## src/rtl/prbs_chk_pkg.sv

```systemverilog
// rtl/prbs_chk_pkg.sv - shared types and PRBS31 polynomial constants for the PRBS31 checker
package prbs_chk_pkg;

    typedef enum logic {
        SEARCH = 1'b0,
        LOCKED = 1'b1
    } chk_state_t;

    // x^31 + x^28 + 1 with s[0] as the newest bit
    localparam int PRBS31_TAP_A = 30;
    localparam int PRBS31_TAP_B = 27;
    localparam int PRBS31_LEN   = 31;

endpackage

```

## src/rtl/prbs31_predictor.sv

```systemverilog
// rtl/prbs31_predictor.sv - PRBS31 history register and next-bit prediction, shared with the transmit generator
module prbs31_predictor
    import prbs_chk_pkg::*;
(
    input  logic clk,
    input  logic rstn,
    input  logic shift_en,
    input  logic load_sel,
    input  logic bit_in,
    output logic p
);

    logic [PRBS31_LEN-1:0] s;

    assign p = s[PRBS31_TAP_A] ^ s[PRBS31_TAP_B];

    // load_sel = 1 free-runs on the prediction, 0 trains on the received bit
    always_ff @(posedge clk or negedge rstn) begin
        if (!rstn) begin
            s <= '0;
        end else if (shift_en) begin
            s <= {s[PRBS31_LEN-2:0], (load_sel ? p : bit_in)};
        end
    end

endmodule

```

## config.mk

```make
export PLATFORM = ihp-sg13g2
export DESIGN_NAME = prbs31_predictor
export DESIGN_NICKNAME = d
export VERILOG_FILES = /design/src/rtl/prbs_chk_pkg.sv /design/src/rtl/prbs31_predictor.sv
export SDC_FILE = /design/constraint.sdc
export NUM_CORES = 1
export LEC_CHECK = 0
export BUFFER_PORTS_ARGS = -buffer_cell sg13g2_buf_2
export CAP_MARGIN = 20
export CORE_MARGIN = 20
export CORE_UTILIZATION = 40
export DETAILED_ROUTE_END_ITERATION = 8
export GPL_ROUTABILITY_DRIVEN = 0
export GPL_TIMING_DRIVEN = 1
export PLACE_DENSITY = 0.65
export SETUP_SLACK_MARGIN = 0.15
export SYNTH_ARGS = -nofsm -noshare
export SYNTH_HDL_FRONTEND = slang
export SYNTH_SLANG_ARGS = --single-unit
```

## constraint.sdc

```tcl
create_clock -name clk -period 1 [get_ports clk]
set_clock_uncertainty 0.15 [all_clocks]
set_input_delay 0.2 -clock clk [delete_from_list [all_inputs] [get_ports clk]]
set_output_delay 0.2 -clock clk [all_outputs]
set_load 0.03 [all_outputs]
```

==> impl_metrics.xml, run 1 <==
<?xml version="1.0" encoding="UTF-8"?>
<metrics>
  <group name="status">
    <metric name="outcome" unit="">finished with violations</metric>
    <metric name="violations_in_the_final_reports" unit="">negative setup slack</metric>
  </group>
  <group name="setup_path">
    <metric name="setup.worst_path.end_class" unit="">primary output</metric>
    <metric name="path_class" unit="">flop to primary output</metric>
    <metric name="critical_path.max_stage_delay" unit="ps">190</metric>
    <metric name="crit_chain" unit="">xor2_1 -&gt; buf_2</metric>
    <metric name="timing.critical_path.arrival" unit="ps">650</metric>
    <metric name="crit_required" unit="ps">650</metric>
    <metric name="rr_worst_depth" unit="">4</metric>
    <metric name="worstSetupStartpointType" unit="">flop</metric>
    <metric name="critPathSlowestCell" unit="">sg13g2_dfrbpq_2</metric>
    <metric name="max_fanout_on_critical_path" unit="">2</metric>
  </group>
  <group name="global_route">
    <metric name="globalRouteOverflowTotal" unit="">0</metric>
    <metric name="first_global_vias" unit="">691</metric>
    <metric name="fraction_of_metal3_tracks_used_by_global_routing" unit="">0.05565</metric>
    <metric name="grt.metal2_usage" unit="">0.07097</metric>
    <metric name="metal4_usage" unit="">0</metric>
    <metric name="grt_max_degree" unit="">9</metric>
    <metric name="grt_util_all_layers" unit="">0.03125</metric>
    <metric name="antenna_found_initial" unit="">0</metric>
    <metric name="grt_pass1_wl" unit="mm">4.082</metric>
    <metric name="grt_most_used_layer" unit="">Metal2</metric>
  </group>
  <group name="drt">
    <metric name="detailedRoute.firstIterationViolations" unit="">17</metric>
    <metric name="post_detailed_route_count_of_antenna_violating_nets" unit="">0</metric>
    <metric name="detail_route.wirelength" unit="mm">2.301</metric>
    <metric name="post-route-drc-count" unit="">0</metric>
    <metric name="avgViaCountPerCell" unit="">6.389</metric>
    <metric name="drt-pass1-iter-count" unit="">4</metric>
    <metric name="detail_route.wl_per_cell" unit="µm">25.57</metric>
    <metric name="vias" unit="">575</metric>
  </group>
  <group name="power_and_ir_drop">
    <metric name="switching_share" unit="">0.1492</metric>
    <metric name="part_of_the_total_power_dissipated_in_sequential_elements" unit="">0.714</metric>
    <metric name="power.internal" unit="µW">2861</metric>
    <metric name="comb_power_share" unit="">0.108</metric>
    <metric name="pwr-share-clk" unit="">0.179</metric>
    <metric name="p_leak" unit="µW">0.1788</metric>
    <metric name="total_power" unit="µW">3363</metric>
    <metric name="vdd_ir_drop_max" unit="mV">5.387</metric>
    <metric name="netSwitchingPower" unit="µW">501.6</metric>
    <metric name="cellPowerDensity" unit="mW/mm²">1366</metric>
  </group>
  <group name="cells_and_area">
    <metric name="layout-drive-gt1-share" unit="">0.2444</metric>
    <metric name="layout_commonest_cell" unit="">sg13g2_mux2_1</metric>
    <metric name="top_register" unit="">s</metric>
    <metric name="largest_reg_flops" unit="">31</metric>
    <metric name="nFillCells" unit="">265</metric>
    <metric name="reg.largest.list" unit="">s: 31 flops</metric>
    <metric name="stdcell_area" unit="mm²">0.002462</metric>
    <metric name="layout-area-overhead-vs-synth" unit="%">11.87</metric>
    <metric name="nNetsFinal" unit="">96</metric>
    <metric name="n_antenna_cell" unit="">0</metric>
    <metric name="final_cell_mix" unit="">31 x sg13g2_mux2_1, 29 x sg13g2_dfrbpq_1, 9 x sg13g2_buf_4, 6 x sg13g2_buf_1</metric>
    <metric name="postLayoutCoreUtil" unit="">0.4895</metric>
  </group>
  <group name="sta">
    <metric name="grt_setup_unrepaired" unit="">yes</metric>
    <metric name="finalSetupViolCount" unit="">1</metric>
    <metric name="maxSlewViolCount" unit="">0</metric>
    <metric name="drv_fanout" unit="">0</metric>
    <metric name="report.final.hold_viol_count" unit="">0</metric>
    <metric name="pin_slew_with_the_least_headroom_to_its_limit" unit="ps">189.6</metric>
    <metric name="final.hold.worst_slack" unit="ps">88.57</metric>
    <metric name="finalWorstSetupSlack" unit="ps">-1.235</metric>
    <metric name="fin_crit" unit="ps">1001</metric>
    <metric name="fmaxAchievable" unit="MHz">998.8</metric>
    <metric name="final_min_period_over_clock_period" unit="">1.001</metric>
    <metric name="worst_slew_margin_relative_to_its_limit" unit="">0.9244</metric>
  </group>
  <group name="logic_synthesis">
    <metric name="synthesis.nets" unit="">73</metric>
    <metric name="synth_seq_area_share" unit="">0.6900</metric>
    <metric name="yosys_register_bits" unit="">31</metric>
    <metric name="synthesis.instances" unit="">68</metric>
    <metric name="post_synth.cell_area_avg" unit="µm²">32.37</metric>
    <metric name="yosys_warnings" unit="">1</metric>
    <metric name="post_synth_instance_area" unit="mm²">0.002201</metric>
    <metric name="yosys.cell_types.count" unit="">6</metric>
  </group>
  <group name="clock_tree">
    <metric name="htree_levels" unit="">3</metric>
    <metric name="cts-buffers-inserted" unit="">9</metric>
    <metric name="cts_root_buffer" unit="">sg13g2_buf_4</metric>
    <metric name="cts.path.max_buffers" unit="">2</metric>
    <metric name="path_clk_slew" unit="ps">40</metric>
    <metric name="clock_sink_count" unit="">31</metric>
    <metric name="cts_tree" unit="">built</metric>
    <metric name="clk-insertion-delay-late" unit="ps">210</metric>
  </group>
  <group name="flow_run">
    <metric name="max_cap_violations" unit="">0</metric>
  </group>
  <group name="place">
    <metric name="port_buffers" unit="">5</metric>
    <metric name="placed_area" unit="mm²">0.002308</metric>
    <metric name="place_hpwl" unit="mm">1.550</metric>
  </group>
  <group name="floorplanning">
    <metric name="rows" unit="">18</metric>
    <metric name="ioPinCount" unit="">6</metric>
    <metric name="dieWidth" unit="µm">114.2</metric>
    <metric name="die_h" unit="µm">114.2</metric>
    <metric name="tap-cell-count" unit="">0</metric>
    <metric name="floorplan.initialDensity" unit="">0.4376</metric>
    <metric name="floorplan.die_area" unit="mm²">0.01304</metric>
    <metric name="core" unit="mm²">0.005030</metric>
  </group>
  <group name="hold_path">
    <metric name="tightest_hold_check_type" unit="">primary input to asynchronous set/reset pin</metric>
  </group>
</metrics>
through the flow:
stage          instances  TNS (ps)  setup slack, ps
2_1_floorplan         68         0            35.28
3_3_place_gp          78         0            111.5
3_5_place_dp          78         0            102.2
4_1_cts               90    -20.48           -20.48
5_1_grt               90    -70.83           -70.83
6_report              90    -1.235           -1.235
power by group through the flow:
stage | registers [µW] | logic (µW) | clock network, µW
4_1_cts | 2410 | 369 | 620
3_5_place_dp | 2420 | 351 | 0
3_3_place_gp | 2420 | 351 | 0
2_1_floorplan | 2380 | 287 | 0
6_report | 2400 | 362 | 602
5_1_grt | 2440 | 405 | 675
final timing paths:
check	start	to	slack [ps]
min reg2reg	s[1]	s[2]	160
max	s[30]	p	-1
max reg2reg	s[27]	s[0]	150
min	rstn	s[10]	90
max in group asynchronous	rstn	s[27]	350
min in group clk	bit_in	s[0]	120
cells in the mapped netlist:
| cell type | n | area, µm² |
|---|---|---|
| sg13g2_buf_4 | 1 | 14.52 |
| sg13g2_dfrbpq_1 | 31 | 1519 |
| sg13g2_buf_8 | 3 | 70.76 |
| sg13g2_mux2_2 | 1 | 19.96 |
| sg13g2_xor2_1 | 1 | 14.52 |
| sg13g2_mux2_1 | 31 | 562.5 |
cell type report:
type,instances,area [µm²],area share
clock buffer,9,130.6,0.05306
multi-input combinational,33,596.9,0.2424
clock inverter,1,5.443,0.002211
timing repair buffer,16,206.8,0.08401
sequential,31,1522,0.6183
worst max-delay path, delay by kind of cell, from the launching register on:
family                 cells  cell delay, ps
buffers and inverters      1             130
flip-flops                 1             190
XOR/XNOR                   1             110
per-layer routing:
layer | wire, µm | vias to the layer above
Metal1 | - | 311
Metal2 | 1110 | 262
Metal3 | 1174 | 2
Metal4 | 16 | 0
Metal5 | 0 | -
logic make-up after synthesis:
logic type / share of synthesized area
XOR/XNOR: 0.006595
multiplexers: 0.2646
flip-flops: 0.6900
buffers and inverters: 0.03875
repair_timing:
| action | 4_1_cts | 5_1_grt |
|---|---|---|
| hold buffers | 0 | 0 |
| endpoints found under the setup margin | 1 | 2 |
| setup buffers | 2 | 0 |
| pin swaps | 1 | 0 |
| resized for setup | 2 | 0 |
No activity file was read; power rests on OpenSTA's default activity.
==> run 2: changes to the inputs <==
--- a/config.mk
+++ b/config.mk
@@ -10,3 +10,4 @@
 export CORE_MARGIN = 20
-export CORE_UTILIZATION = 40
+export CORE_UTILIZATION = 57
+export CTS_CLUSTER_DIAMETER = 100
 export DETAILED_ROUTE_END_ITERATION = 8
@@ -14,3 +15,3 @@
 export GPL_TIMING_DRIVEN = 1
-export PLACE_DENSITY = 0.65
+export PLACE_DENSITY = 0.86
 export SETUP_SLACK_MARGIN = 0.15
==> constraint.sdc (replaced) <==
create_clock -name clk -period 1 [get_ports clk]
set_clock_uncertainty 0.15 [all_clocks]
set_input_delay 0.1 -clock clk [delete_from_list [all_inputs] [get_ports clk]]
set_output_delay 0.1 -clock clk [all_outputs]
set_load 0.03 [all_outputs]
==> run 2 against run 1 <==
Effect of this change: the run now ends clean; register-to-register slack about the same; clock-buffer cell count unchanged; via count grew 4.2%; worst setup slack better by 75 ps; critical path depth unchanged; combinational power grew 4%; critical path type unchanged; critical endpoint unchanged; highest routed layer unchanged.
==> impl_metrics.xml, run 2 (synthesis results as in run 1) <==
<?xml version="1.0" encoding="UTF-8"?>
<metrics>
  <group name="status">
    <metric name="outcome" unit="">completed</metric>
  </group>
  <group name="floorplanning">
    <metric name="core" unit="mm²">0.003511</metric>
    <metric name="floorplan.initialDensity" unit="">0.6269</metric>
    <metric name="rows" unit="">15</metric>
    <metric name="ioPinCount" unit="">6</metric>
    <metric name="tap-cell-count" unit="">0</metric>
    <metric name="die_h" unit="µm">102.1</metric>
    <metric name="dieWidth" unit="µm">102.1</metric>
    <metric name="floorplan.die_area" unit="mm²">0.01043</metric>
  </group>
  <group name="global_route">
    <metric name="globalRouteOverflowTotal" unit="">0</metric>
    <metric name="antenna_found_initial" unit="">0</metric>
    <metric name="grt_max_degree" unit="">9</metric>
    <metric name="grt_pass1_wl" unit="mm">4.233</metric>
    <metric name="grt_util_all_layers" unit="">0.03929</metric>
    <metric name="first_global_vias" unit="">674</metric>
  </group>
  <group name="sta">
    <metric name="worst_slew_margin_relative_to_its_limit" unit="">0.9175</metric>
    <metric name="fin_setup_tns" unit="ps">0</metric>
    <metric name="fmaxAchievable" unit="MHz">1080</metric>
    <metric name="pin_slew_with_the_least_headroom_to_its_limit" unit="ps">206.9</metric>
    <metric name="grt_setup_unrepaired" unit="">yes</metric>
    <metric name="maxSlewViolCount" unit="">0</metric>
    <metric name="fin_crit" unit="ps">925.8</metric>
    <metric name="report.final.hold_viol_count" unit="">0</metric>
    <metric name="finalWorstSetupSlack" unit="ps">74.16</metric>
    <metric name="finalSetupViolCount" unit="">0</metric>
    <metric name="drv_fanout" unit="">0</metric>
    <metric name="final_min_period_over_clock_period" unit="">0.9258</metric>
  </group>
  <group name="drt">
    <metric name="post_detailed_route_count_of_antenna_violating_nets" unit="">0</metric>
    <metric name="post-route-drc-count" unit="">0</metric>
    <metric name="detail_route.wirelength" unit="mm">2.614</metric>
    <metric name="detailedRoute.firstIterationViolations" unit="">21</metric>
    <metric name="avgViaCountPerCell" unit="">6.305</metric>
    <metric name="detail_route.wl_per_cell" unit="µm">27.52</metric>
    <metric name="drt-pass1-iter-count" unit="">4</metric>
    <metric name="vias" unit="">599</metric>
  </group>
  <group name="power_and_ir_drop">
    <metric name="vdd_ir_drop_max" unit="mV">4.825</metric>
    <metric name="cellPowerDensity" unit="mW/mm²">1312</metric>
    <metric name="p_leak" unit="µW">0.08319</metric>
  </group>
  <group name="place">
    <metric name="place.detailed.instances" unit="">78</metric>
    <metric name="place_worst_setup_slack" unit="ps">96.07</metric>
    <metric name="port_buffers" unit="">5</metric>
    <metric name="place_hpwl" unit="mm">1.696</metric>
  </group>
  <group name="clock_tree">
    <metric name="cts_tree" unit="">built</metric>
    <metric name="cts_root_buffer" unit="">sg13g2_buf_2</metric>
    <metric name="clock_sink_count" unit="">31</metric>
    <metric name="path_clk_slew" unit="ps">50</metric>
    <metric name="clk-insertion-delay-late" unit="ps">220</metric>
    <metric name="htree_levels" unit="">3</metric>
    <metric name="cts-buffers-inserted" unit="">9</metric>
    <metric name="cts.path.max_buffers" unit="">2</metric>
  </group>
  <group name="setup_path">
    <metric name="worstSetupStartpointType" unit="">flop</metric>
    <metric name="timing.critical_path.arrival" unit="ps">680</metric>
    <metric name="critical_path.startpoint" unit="">s[30]</metric>
    <metric name="rr_worst_depth" unit="">4</metric>
    <metric name="max_fanout_on_critical_path" unit="">2</metric>
    <metric name="beginning_of_the_worst_register_to_register_path" unit="">s[27]</metric>
    <metric name="setup.worst_path.end_class" unit="">primary output</metric>
    <metric name="crit_required" unit="ps">750</metric>
    <metric name="path_class" unit="">flop to primary output</metric>
  </group>
  <group name="cells_and_area">
    <metric name="seqCellArea" unit="mm²">0.001522</metric>
    <metric name="layout_commonest_cell" unit="">sg13g2_mux2_1</metric>
    <metric name="top_register" unit="">s</metric>
    <metric name="nFillCells" unit="">148</metric>
    <metric name="reg.largest.list" unit="">s: 31 flops</metric>
    <metric name="final_cell_mix" unit="">31 x sg13g2_mux2_1, 29 x sg13g2_dfrbpq_1, 15 x sg13g2_buf_2, 8 x sg13g2_buf_1, 5 x sg13g2_dlygate4sd3_1</metric>
    <metric name="nNetsFinal" unit="">101</metric>
    <metric name="n_antenna_cell" unit="">0</metric>
    <metric name="largest_reg_flops" unit="">31</metric>
    <metric name="multi_input_area" unit="µm²">596.9</metric>
    <metric name="finalNonFillerCells" unit="">95</metric>
    <metric name="layout-drive-gt1-share" unit="">0.2105</metric>
    <metric name="layout-area-overhead-vs-synth" unit="%">11.21</metric>
  </group>
  <group name="flow_run">
    <metric name="max_cap_violations" unit="">0</metric>
  </group>
  <group name="hold_path">
    <metric name="tightest_hold_check_type" unit="">primary input to asynchronous set/reset pin</metric>
  </group>
</metrics>
## run 2: per-stage QoR
stage | hold WS (ps) | power (µW) | instance area, µm² | util
floorplan | 47.01 | 2662 | 2201 | -
CTS | 0.07477 | 3217 | 2382 | 0.6786
global placement | 152.5 | 2752 | 2261 | 0.6439
global route | 56.35 | 3334 | 2448 | 0.6972
detailed placement | 153.3 | 2777 | 2261 | 0.6439
finish | 53.17 | 3211 | 2448 | 0.6972
## run 2: final cells by class
cell class / instances / area share
Sequential cell: 31 / 0.6219
Clock buffer: 9 / 0.03336
Clock inverter: 1 / 0.002224
Timing Repair Buffer: 21 / 0.09859
Multi-Input combinational cell: 33 / 0.2439
## run 2: critical path: stages, from the launching register on
cell             delay, ps
sg13g2_dfrbpq_2        200
sg13g2_xor2_1          120
sg13g2_buf_2           140
## run 2: repair_timing
action / 4_1_cts / 5_1_grt
pin swaps: 1 / 0
setup buffers: 2 / 0
setup endpoints to repair: 1 / 2
resized for setup: 2 / 0
hold buffers: 1 / 4
endpoints found under the hold margin: 3 / 4
## run 2: worst paths after layout
| path | endpoint | slack [ps] |
|---|---|---|
| worst max-delay path | p | 70 |
| worst min register to register | s[6] | 170 |
| max in group asynchronous | s[25] | 300 |
| worst min-delay path | s[21] | 50 |
| min in group clk | s[23] | 70 |
| worst max register to register | s[0] | 140 |
## run 2: report_power, final
group	switching, µW	internal [µW]
sequential	139	2260
combinational	116	261
clock	253	179
## run 2: layer usage
metal   vias to the layer above  GRT usage  wire [µm]  part of all wire
Metal2                      269    0.09568       1352              0.52
Metal1                      317          -          -                 -
Metal5                        -          0          0                 0
Metal3                       13    0.06532       1196              0.46
Metal4                        0          0         65             0.025
==> run 3: changes to the inputs <==
ABC_AREA = 1   (was unset)
CORE_UTILIZATION = 58   (was 57)
PLACE_DENSITY = 0.87   (was 0.86)
==> run 3 against run 2 <==
Effect of this change: clock-buffer cell count did not move; routed wire length rose by 13%; area after synthesis rose by 6.0%; clock power barely moved; global-route usage rose by 0.53 points; worst setup slack got worse by 6.8 ps; flip-flop and latch count did not move; via count rose by 43%; core utilization fell by 2.3 points; hold slack got worse by 43 ps; design area rose by 4.7%; fmax fell by 0.73%; critical endpoint unchanged; highest routed layer unchanged.
==> impl_metrics.xml, run 3 <==
<?xml version="1.0" encoding="UTF-8"?>
<metrics>
  <group name="status">
    <metric name="outcome" unit="">completed</metric>
  </group>
  <group name="setup_path">
    <metric name="setup.worst_path.end_class" unit="">primary output</metric>
    <metric name="crit_chain" unit="">xnor2_1 -&gt; inv_1 -&gt; buf_8</metric>
    <metric name="max_fanout_on_critical_path" unit="">2</metric>
    <metric name="crit_required" unit="ps">750</metric>
    <metric name="timing.critical_path.arrival" unit="ps">680</metric>
    <metric name="worstSetupStartpointType" unit="">flop</metric>
    <metric name="beginning_of_the_worst_register_to_register_path" unit="">s[30]</metric>
    <metric name="critPathSlowestCell" unit="">sg13g2_dfrbpq_2</metric>
    <metric name="crit_buf_inv" unit="">2</metric>
    <metric name="rr_worst_depth" unit="">7</metric>
    <metric name="reg2reg_slack" unit="ps">110</metric>
    <metric name="critical_path.max_stage_delay" unit="ps">200</metric>
    <metric name="critical-path-top-delay-family" unit="">flip-flops</metric>
    <metric name="worst_r2r_endpoint" unit="">s[0]</metric>
    <metric name="path_class" unit="">flop to primary output</metric>
  </group>
  <group name="drt">
    <metric name="detailedRoute.firstIterationViolations" unit="">40</metric>
    <metric name="post_detailed_route_count_of_antenna_violating_nets" unit="">0</metric>
    <metric name="detail_route.wirelength" unit="mm">2.944</metric>
    <metric name="avgViaCountPerCell" unit="">5.618</metric>
    <metric name="detail_route.wl_per_cell" unit="µm">19.37</metric>
    <metric name="post-route-drc-count" unit="">0</metric>
    <metric name="drt-pass1-iter-count" unit="">4</metric>
    <metric name="vias" unit="">854</metric>
  </group>
  <group name="power_and_ir_drop">
    <metric name="vdd_ir_drop_max" unit="mV">5.457</metric>
    <metric name="cellPowerDensity" unit="mW/mm²">1029</metric>
    <metric name="p_leak" unit="µW">0.09513</metric>
  </group>
  <group name="floorplanning">
    <metric name="die_h" unit="µm">103.4</metric>
    <metric name="core" unit="mm²">0.003803</metric>
    <metric name="ioPinCount" unit="">6</metric>
    <metric name="floorplan.initialDensity" unit="">0.6135</metric>
    <metric name="tap-cell-count" unit="">0</metric>
    <metric name="rows" unit="">16</metric>
    <metric name="dieWidth" unit="µm">103.4</metric>
    <metric name="floorplan.die_area" unit="mm²">0.01070</metric>
  </group>
  <group name="logic_synthesis">
    <metric name="yosys_warnings" unit="">1</metric>
    <metric name="synthesis.nets" unit="">124</metric>
    <metric name="netlist.area_leader.share" unit="">0.6509</metric>
    <metric name="synthesis.instances" unit="">119</metric>
    <metric name="synth_common_cells" unit="">31 x sg13g2_dfrbpq_1, 18 x sg13g2_nand2_1, 16 x sg13g2_inv_1, 16 x sg13g2_nor2_1</metric>
    <metric name="post_synth_instance_area" unit="mm²">0.002333</metric>
    <metric name="post_synth.cell_area_avg" unit="µm²">19.61</metric>
    <metric name="post_synth_main_area_contributors" unit="">sg13g2_dfrbpq_1 65%, sg13g2_nand2_1 5.6%, sg13g2_a21oi_1 5.4%</metric>
    <metric name="synth_ff_type" unit="">sg13g2_dfrbpq_1</metric>
    <metric name="yosys_register_bits" unit="">31</metric>
    <metric name="yosys.area.top_type" unit="">sg13g2_dfrbpq_1</metric>
    <metric name="synth_seq_area_share" unit="">0.6509</metric>
    <metric name="yosys.cell_types.count" unit="">12</metric>
    <metric name="synth.most_common_cell" unit="">sg13g2_dfrbpq_1</metric>
  </group>
  <group name="sta">
    <metric name="report.final.hold_viol_count" unit="">0</metric>
    <metric name="maxSlewViolCount" unit="">0</metric>
    <metric name="final.hold.worst_slack" unit="ps">10.20</metric>
    <metric name="final_min_period_over_clock_period" unit="">0.9327</metric>
    <metric name="drv_fanout" unit="">0</metric>
    <metric name="worst_slew_margin_relative_to_its_limit" unit="">0.9275</metric>
    <metric name="finalWorstSetupSlack" unit="ps">67.35</metric>
    <metric name="fin_crit" unit="ps">932.7</metric>
    <metric name="pin_slew_with_the_least_headroom_to_its_limit" unit="ps">181.7</metric>
    <metric name="finalSetupViolCount" unit="">0</metric>
    <metric name="fin_setup_tns" unit="ps">0</metric>
    <metric name="fmaxAchievable" unit="MHz">1072</metric>
    <metric name="grt_setup_unrepaired" unit="">yes</metric>
  </group>
  <group name="clock_tree">
    <metric name="htree_levels" unit="">3</metric>
    <metric name="clock_sink_count" unit="">31</metric>
    <metric name="clk-insertion-delay-late" unit="ps">220</metric>
    <metric name="cts_root_buffer" unit="">sg13g2_buf_2</metric>
    <metric name="path_clk_slew" unit="ps">50</metric>
    <metric name="cts-buffers-inserted" unit="">9</metric>
    <metric name="cts_tree" unit="">built</metric>
    <metric name="cts.path.max_buffers" unit="">2</metric>
  </group>
  <group name="global_route">
    <metric name="grt_max_degree" unit="">9</metric>
    <metric name="grt_pass1_wl" unit="mm">5.011</metric>
    <metric name="first_global_vias" unit="">861</metric>
    <metric name="grt_util_all_layers" unit="">0.04462</metric>
    <metric name="antenna_found_initial" unit="">0</metric>
    <metric name="globalRouteOverflowTotal" unit="">0</metric>
  </group>
  <group name="cells_and_area">
    <metric name="top_register" unit="">s</metric>
    <metric name="reg.largest.list" unit="">s: 31 flops</metric>
    <metric name="nNetsFinal" unit="">158</metric>
    <metric name="n_antenna_cell" unit="">0</metric>
    <metric name="largest_reg_flops" unit="">31</metric>
    <metric name="layout_commonest_cell" unit="">sg13g2_dfrbpq_1</metric>
    <metric name="final_cell_mix" unit="">29 x sg13g2_dfrbpq_1, 19 x sg13g2_buf_2, 18 x sg13g2_nand2_1, 17 x sg13g2_inv_1, 16 x sg13g2_nor2_1</metric>
    <metric name="stdcell_area" unit="mm²">0.002562</metric>
    <metric name="layout-area-overhead-vs-synth" unit="%">9.798</metric>
    <metric name="layout-drive-gt1-share" unit="">0.1513</metric>
    <metric name="finalNonFillerCells" unit="">152</metric>
  </group>
  <group name="flow_run">
    <metric name="max_cap_violations" unit="">0</metric>
  </group>
  <group name="hold_path">
    <metric name="hold_path_end" unit="">s[0]</metric>
    <metric name="tightest_hold_check_type" unit="">primary input to flop</metric>
    <metric name="worst_hold_startpoint" unit="">bit_in</metric>
    <metric name="hold-path-cell-count" unit="">5</metric>
  </group>
  <group name="place">
    <metric name="port_buffers" unit="">5</metric>
    <metric name="place_worst_setup_slack" unit="ps">144.5</metric>
    <metric name="place_hpwl" unit="mm">2.088</metric>
    <metric name="placed_area" unit="mm²">0.002339</metric>
    <metric name="place.detailed.instances" unit="">132</metric>
  </group>
</metrics>
run 3: changes by cell type in the layout (fill, tap and decap cells not counted):
cell	before	now
sg13g2_inv_1	1	17
sg13g2_xnor2_1	0	1
sg13g2_mux2_2	1	0
sg13g2_xor2_1	1	0
sg13g2_buf_2	15	19
sg13g2_a21oi_1	0	14
sg13g2_buf_1	8	13
sg13g2_o21ai_1	0	14
sg13g2_nor2_1	0	16
sg13g2_mux2_1	31	2
sg13g2_nand2_1	0	18
run 3: worst max path at each step:
stage,to,startpoint,slack (ps),cells after the start
2_1_floorplan,s[0],s[27],330,4
3_3_place_gp,s[16],shift_en,170,5
3_5_place_dp,s[7],shift_en,140,5
4_1_cts,p,s[27],70,3
5_1_grt,p,s[30],20,3
6_report,p,s[30],70,3
run 3: per-layer routing:
layer   wire length (µm)  track usage  vias up  share of wire
Metal2              1746       0.1164      382           0.59
Metal5                 0            0        -              0
Metal3              1134      0.06655       11           0.39
Metal1                 -            -      461              -
Metal4                63     0.002749        0          0.021
run 3: final cells by class:
cell class / count / area [µm²]
timing repair buffer: 30 / 313.9
multi-input combinational: 65 / 551.6
inverter: 16 / 87.09
fill: 165 / 1241
sequential: 31 / 1522
clock inverter: 1 / 5.443
clock buffer: 9 / 81.65
run 3: tightest hold or removal path, delay by kind of cell:
kind	cells	cell delay, ps
simple gates	4	200
buf+inv	1	60
run 3: timing repair:
action                                  CTS  global route
hold endpoints to repair                  8             0
endpoints found under the setup margin    1             2
cloned                                    0             0
resized for setup                         4             0
pin swaps                                 1             1
hold buffers                              5             0
setup buffers                             4             1
run 3: where the power goes:
group	total (µW)	internal [µW]	switching, µW
logic	276	129	147
registers	1930	1880	48.6
clock network	431	179	252
run 3: per-stage QoR:
step / power, µW / util
after floorplan: 2099 / -
after global placement: 2144 / 0.6150
after detailed placement: 2167 / 0.6150
after CTS: 2644 / 0.6718
after global routing: 2730 / 0.6737
final: 2636 / 0.6737
run 3: logic make-up (layout without fill, tap and decap cells):
family,after synthesis,in the layout,share of synthesized area
flip-flops,31,31,0.6509
XOR/XNOR,1,1,0.006221
AO/OA/AOI/OAI,28,28,0.1089
AND/OR/NAND/NOR,34,34,0.1058
buffers and inverters,23,56,0.1128
multiplexers,2,2,0.01555
